`config.mk`:
```
export PLATFORM = asap7
export DESIGN_NAME = dcache_miss_repair_unit
export DESIGN_NICKNAME = d
export VERILOG_FILES = /design/src/rtl/dcache_miss_repair_unit.sv
export SDC_FILE = /design/constraint.sdc
export NUM_CORES = 2
export LEC_CHECK = 0
export BUFFER_PORTS_ARGS = -buffer_cell BUFx4_ASAP7_75t_R
export CORE_AREA = 0.8 0.8 43.4 43.6
export CORNER = TC
export DETAILED_ROUTE_END_ITERATION = 12
export DIE_AREA = 0 0 44.2 44.4
export GPL_ROUTABILITY_DRIVEN = 0
export GPL_TIMING_DRIVEN = 0
export PLACE_DENSITY = 0.73
export SYNTH_ARGS = -nofsm -noshare
export SYNTH_HDL_FRONTEND = slang
export SYNTH_SLANG_ARGS = --single-unit
```
`constraint.sdc`:
```
# times in ps, capacitances in fF
create_clock -name clk -period 460 [get_ports clk]
set_input_delay 46 -clock clk [delete_from_list [all_inputs] [get_ports clk]]
set_output_delay 46 -clock clk [all_outputs]
set_load 5 [all_outputs]
```
`src/rtl/dcache_miss_repair_unit.sv`:
```
// Data-cache miss repair: fetches one line from memory as narrow beats
// and hands it back to the dCache controller as a full-mask write.
module dcache_miss_repair_unit #(
  parameter int ADDR_W     = 32,
  parameter int BLOCK_BITS = 1024,
  parameter int MEM_DATA_W = 32
) (
  input  logic                    clk,
  input  logic                    rst,
  input  logic                    read_repair_request,
  input  logic [ADDR_W-1:0]       missed_addr,
  output logic                    mem_req_valid,
  input  logic                    mem_req_ready,
  output logic [ADDR_W-1:0]       mem_req_addr,
  input  logic                    mem_resp_valid,
  input  logic [MEM_DATA_W-1:0]   mem_resp_data,
  output logic                    waddr_valid,
  output logic [ADDR_W-1:0]       waddr,
  output logic [BLOCK_BITS-1:0]   wdata,
  output logic [BLOCK_BITS/8-1:0] wmask,
  output logic                    sent_repair,
  output logic                    repair_resolved,
  output logic                    busy
);

  localparam int BEATS  = BLOCK_BITS / MEM_DATA_W;
  localparam int CNT_W  = $clog2(BEATS);
  localparam int OFF_W  = $clog2(BLOCK_BITS / 8);
  localparam int MASK_W = BLOCK_BITS / 8;

  localparam logic [CNT_W-1:0] LAST_BEAT = CNT_W'(BEATS - 1);

  typedef enum logic [2:0] {
    S_IDLE,
    S_REQ,
    S_FILL,
    S_SEND,
    S_RESOLVE
  } state_t;

  state_t                state;
  logic [CNT_W-1:0]      beat_cnt;
  logic                  req_seen;
  logic [BLOCK_BITS-1:0] line;

  // The line buffer doubles as the write-data register.
  assign wdata = line;

  always_ff @(posedge clk) begin
    if (rst) begin
      state           <= S_IDLE;
      beat_cnt        <= '0;
      req_seen        <= 1'b0;
      line            <= '0;
      mem_req_valid   <= 1'b0;
      mem_req_addr    <= '0;
      waddr_valid     <= 1'b0;
      waddr           <= '0;
      wmask           <= '0;
      sent_repair     <= 1'b0;
      repair_resolved <= 1'b0;
      busy            <= 1'b0;
    end else begin
      unique case (state)
        S_IDLE: begin
          if (read_repair_request && !req_seen) begin
            state         <= S_REQ;
            req_seen      <= 1'b1;
            waddr         <= missed_addr;
            mem_req_addr  <= {missed_addr[ADDR_W-1:OFF_W],
                              {OFF_W{1'b0}}};
            line          <= '0;
            beat_cnt      <= '0;
            mem_req_valid <= 1'b1;
            busy          <= 1'b1;
          end
        end
        S_REQ: begin
          if (mem_req_ready) begin
            state         <= S_FILL;
            mem_req_valid <= 1'b0;
          end
        end
        S_FILL: begin
          if (mem_resp_valid) begin
            line[int'(beat_cnt)*MEM_DATA_W +: MEM_DATA_W]
              <= mem_resp_data;
            if (beat_cnt == LAST_BEAT) begin
              beat_cnt    <= '0;
              state       <= S_SEND;
              waddr_valid <= 1'b1;
              sent_repair <= 1'b1;
              wmask       <= {MASK_W{1'b1}};
            end else begin
              beat_cnt <= beat_cnt + 1'b1;
            end
          end
        end
        S_SEND: begin
          state           <= S_RESOLVE;
          waddr_valid     <= 1'b0;
          sent_repair     <= 1'b0;
          wmask           <= '0;
          repair_resolved <= 1'b1;
        end
        S_RESOLVE: begin
          state           <= S_IDLE;
          repair_resolved <= 1'b0;
          busy            <= 1'b0;
        end
        default: begin
          state <= S_IDLE;
        end
      endcase

      // A level request must drop before it can start another miss.
      if (!read_repair_request) begin
        req_seen <= 1'b0;
      end
    end
  end

endmodule

```
==> flow_metrics.py <==
metrics = {
    "yosys": {
        "synth_area_leaders": "DFFHQNx1 (44%), AND3x1 (7.0%), INVx1 (6.7%), BUFx2 (5.7%), NOR2x1 (5.0%)",
        "yosysTopAreaCell": "DFFHQNx1",
        "ys.warnings.count": 1,
        "synth-async-reset-ratio_pct": 0,
        "syn_area_um2": 713,
        "synth.most_common_cell": "INVx1",
        "synth_cell_type_count": 47,
        "ys_ff_latch": 1069,
        "avgSynthCellArea_um2": 0.121,
        "yosysSeqAreaShare_pct": 43.7,
        "synth_ff_type": "DFFHQNx1",
        "synth_top_cell_area_share_pct": 43.7,
        "postSynthCellCount": 5888,
        "synth_common_cells": "INVx1 (1098), DFFHQNx1 (1069), AND3x1 (568), BUFx2 (560), NOR2x1 (408)",
    },
    "sta": {
        "relSlewSlack_pct": 58.6,
        "finalSetupViolCount": 0,
        "rsz0062_at_grt": "no",
        "fin_crit_sh_pct": 95.1,
        "setup_ws_ps": 22.4,
        "hold_violations": 0,
        "slew_violations": 0,
        "setup_tns_ps": 0,
        "min_period_ps": 438,
        "max_freq_mhz": 2290,
        "skew_ps": 15.7,
        "whs_ps": 14.4,
        "worst_pin_slew_ps": 132,
    },
    "clocking": {
        "cts_buffer_depth": 3,
        "clkTransAtPathRegs_ps": 19,
        "cts_tree": "built",
        "clock-sinks": 1069,
        "cts_buffers": 58,
        "insertion_delay_ps": 101,
        "htree_levels": 2,
        "ctsRootBufferMaster": "BUFx16f",
    },
    "finish": {
        "area_growth_pct": 25.7,
        "n_antenna_cell": 0,
        "postLayoutCellArea_um2": 896,
        "nets": 7391,
        "drive_gt1_share_pct": 40.8,
        "fin_util_pct": 49.3,
        "fin_cells": 7762,
    },
    "worst_hold_path": {
        "worst_hold_path.endpoint": "wdata[451]",
        "min_path_cells": 5,
        "hp-start": "mem_resp_data[3]",
        "min_path_type": "in2reg",
    },
    "power": {
        "p_int_mw": 4.51,
        "combPwrFrac_pct": 13.3,
        "swShare_pct": 26.5,
        "p_seq_share_pct": 45.4,
        "switchingPower_mw": 1.63,
        "clock_power_share_pct": 41.3,
        "total_power_mw": 6.14,
        "cellPowerDensity_mw_per_mm2": 6860,
        "ir_drop_mv": 4.78,
        "p_leak_nw": 1040,
    },
    "worst_setup_path": {
        "slowest_delay_ps": 82,
        "crit_chain": "INVx3 -> BUFx24 -> BUFx2 -> BUFx4",
        "reg2regPathDepth": 8,
        "start_kind": "flop",
        "critPathKind": "reg2out",
        "reg2reg_slack_ps": 36,
        "crit_path_end_kind": "output port",
        "required_ps": 414,
        "r2r-start": "state[0]",
        "rr_endpoint": "waddr[19]",
        "arrival_ps": 392,
        "path_max_fanout": 71,
        "slowest_stage": "DFFHQNx1",
    },
    "route": {
        "dr.pass1.iters": 6,
        "drtAntennaViolNets": 0,
        "route.m3.wl_um": 13300,
        "drt-m2-wl_um": 9690,
        "wire_per_inst_um": 3.70,
        "drc": 0,
        "drtIter0Drc": 1421,
        "totalWireLength_um": 28700,
        "wl_m4_um": 4380,
        "num_vias": 61700,
        "avgViaCountPerCell": 7.94,
    },
    "run": {
        "cap_violations": 0,
    },
    "floorplan": {
        "die_h_um": 44.4,
        "die_w_um": 44.2,
        "rows": 158,
        "start_util_pct": 39.3,
        "die_area_mm2": 0.00196,
        "core_mm2": 0.00182,
        "pin_count": 1290,
    },
    "place": {
        "dp.cells": 7571,
        "io_buffers": 1280,
        "dp_hpwl_um": 22400,
        "pre_cts_slack_ps": 73.5,
        "dpl-instance-area_um2": 855,
    },
    "global_routing": {
        "grt.total_usage_pct": 16.6,
        "gr-total-overflow": 0,
        "grt_pass1_wl_um": 38000,
        "grt_pass1_vias": 52300,
        "grt_max_degree": 72,
    },
    "status": {
        "status": "completed",
    },
}
final cells by class:
cell class	instances	area, µm²
inverter	1105	48.5
clock buffer	85	30.3
fill	9034	920
sequential	1069	312
buffer	676	52.9
tie	7	0.306
timing repair buffer	1368	137
tap	396	11.5
clock inverter	19	3.50
multi-input combinational	3037	299
layout by cell type, fill, tap and decap left out, types with 5 or more instances in the layout:
cell type and n:
BUFx10 7, AND3x1 568, NOR3x1 9, BUFx16f 5, OR3x1 189, AO31x2 25, INVx2 6, BUFx4f 19
AO21x1 334, NOR2x1 408, OA22x2 62, BUFx3 80, AO32x1 45, NAND2x1 152, OR2x2 36, XNOR2x2 5
BUFx2 651, AO22x1 31, AND5x1 51, OA211x2 108, OR4x1 37, BUFx24 60, INVx1 1097, OAI22x1 62
AO21x2 105, DFFHQNx1 1069, BUFx4 1280, AND4x1 80, OA21x2 210, AND2x2 284, TIELOx1 7, INVx3 9
OR5x1 39, BUFx6f 26, AOI21x1 177
sequential cells by signal, summed over array words and instances, names as in the netlist:
register         flops
wdata             1024
beat_cnt             5
mem_req_valid        1
state                3
req_seen             1
repair_resolved      1
wmask                1
busy                 1
waddr               31
mem_req_addr         1
cell families (layout without fill, tap and decap cells):
kind of cell / count (synthesis) / count (layout) / synth area share, %
AND/OR/NAND/NOR: 1867 / 1867 / 23.8
flip-flops: 1069 / 1069 / 43.7
AO/OA/AOI/OAI: 1165 / 1165 / 18.1
other: 1 / 7 / 0.00614
buffers and inverters: 1781 / 3253 / 14.2
XOR/XNOR: 5 / 5 / 0.113
power by group through the flow:
stage,combinational (mW),clock [mW],sequential (mW)
2_1_floorplan,0.541,0,2.89
3_3_place_gp,0.781,0,2.89
3_5_place_dp,0.786,0,2.89
4_1_cts,0.802,2.52,2.80
5_1_grt,0.834,2.60,2.79
6_report,0.817,2.53,2.79
worst max-delay path by stage:
stage,from,to
after CTS,wmask[126],wmask[99]
after floorplan,wmask[126],waddr_valid
after detailed placement,state[0],waddr[18]
final,wmask[126],wmask[97]
after global placement,wmask[126],wmask[97]
after global routing,wmask[126],wmask[120]
worst max-delay path, delay by kind of cell, from the launching register on:
family,cells,cell delay [ps]
flops,1,82
buf+inv,4,184
layer usage:
| metal | up-vias | part of all wire [%] | global-route usage (%) |
|---|---|---|---|
| M7 | - | 0.0035 | 0 |
| M6 | 2 | 0.014 | 0 |
| M5 | 14 | 4.6 | 4.23 |
| M4 | 1076 | 15 | 8.33 |
| M3 | 5743 | 46 | 33.1 |
| M2 | 33200 | 34 | 35.9 |
| M1 | 21600 | - | - |
what timing repair did:
action	CTS	global route
endpoints found under the hold margin	68	0
hold buffers	87	0
setup buffers	0	0
gates resized for setup	0	0
Power figures use the tool's default switching activity.
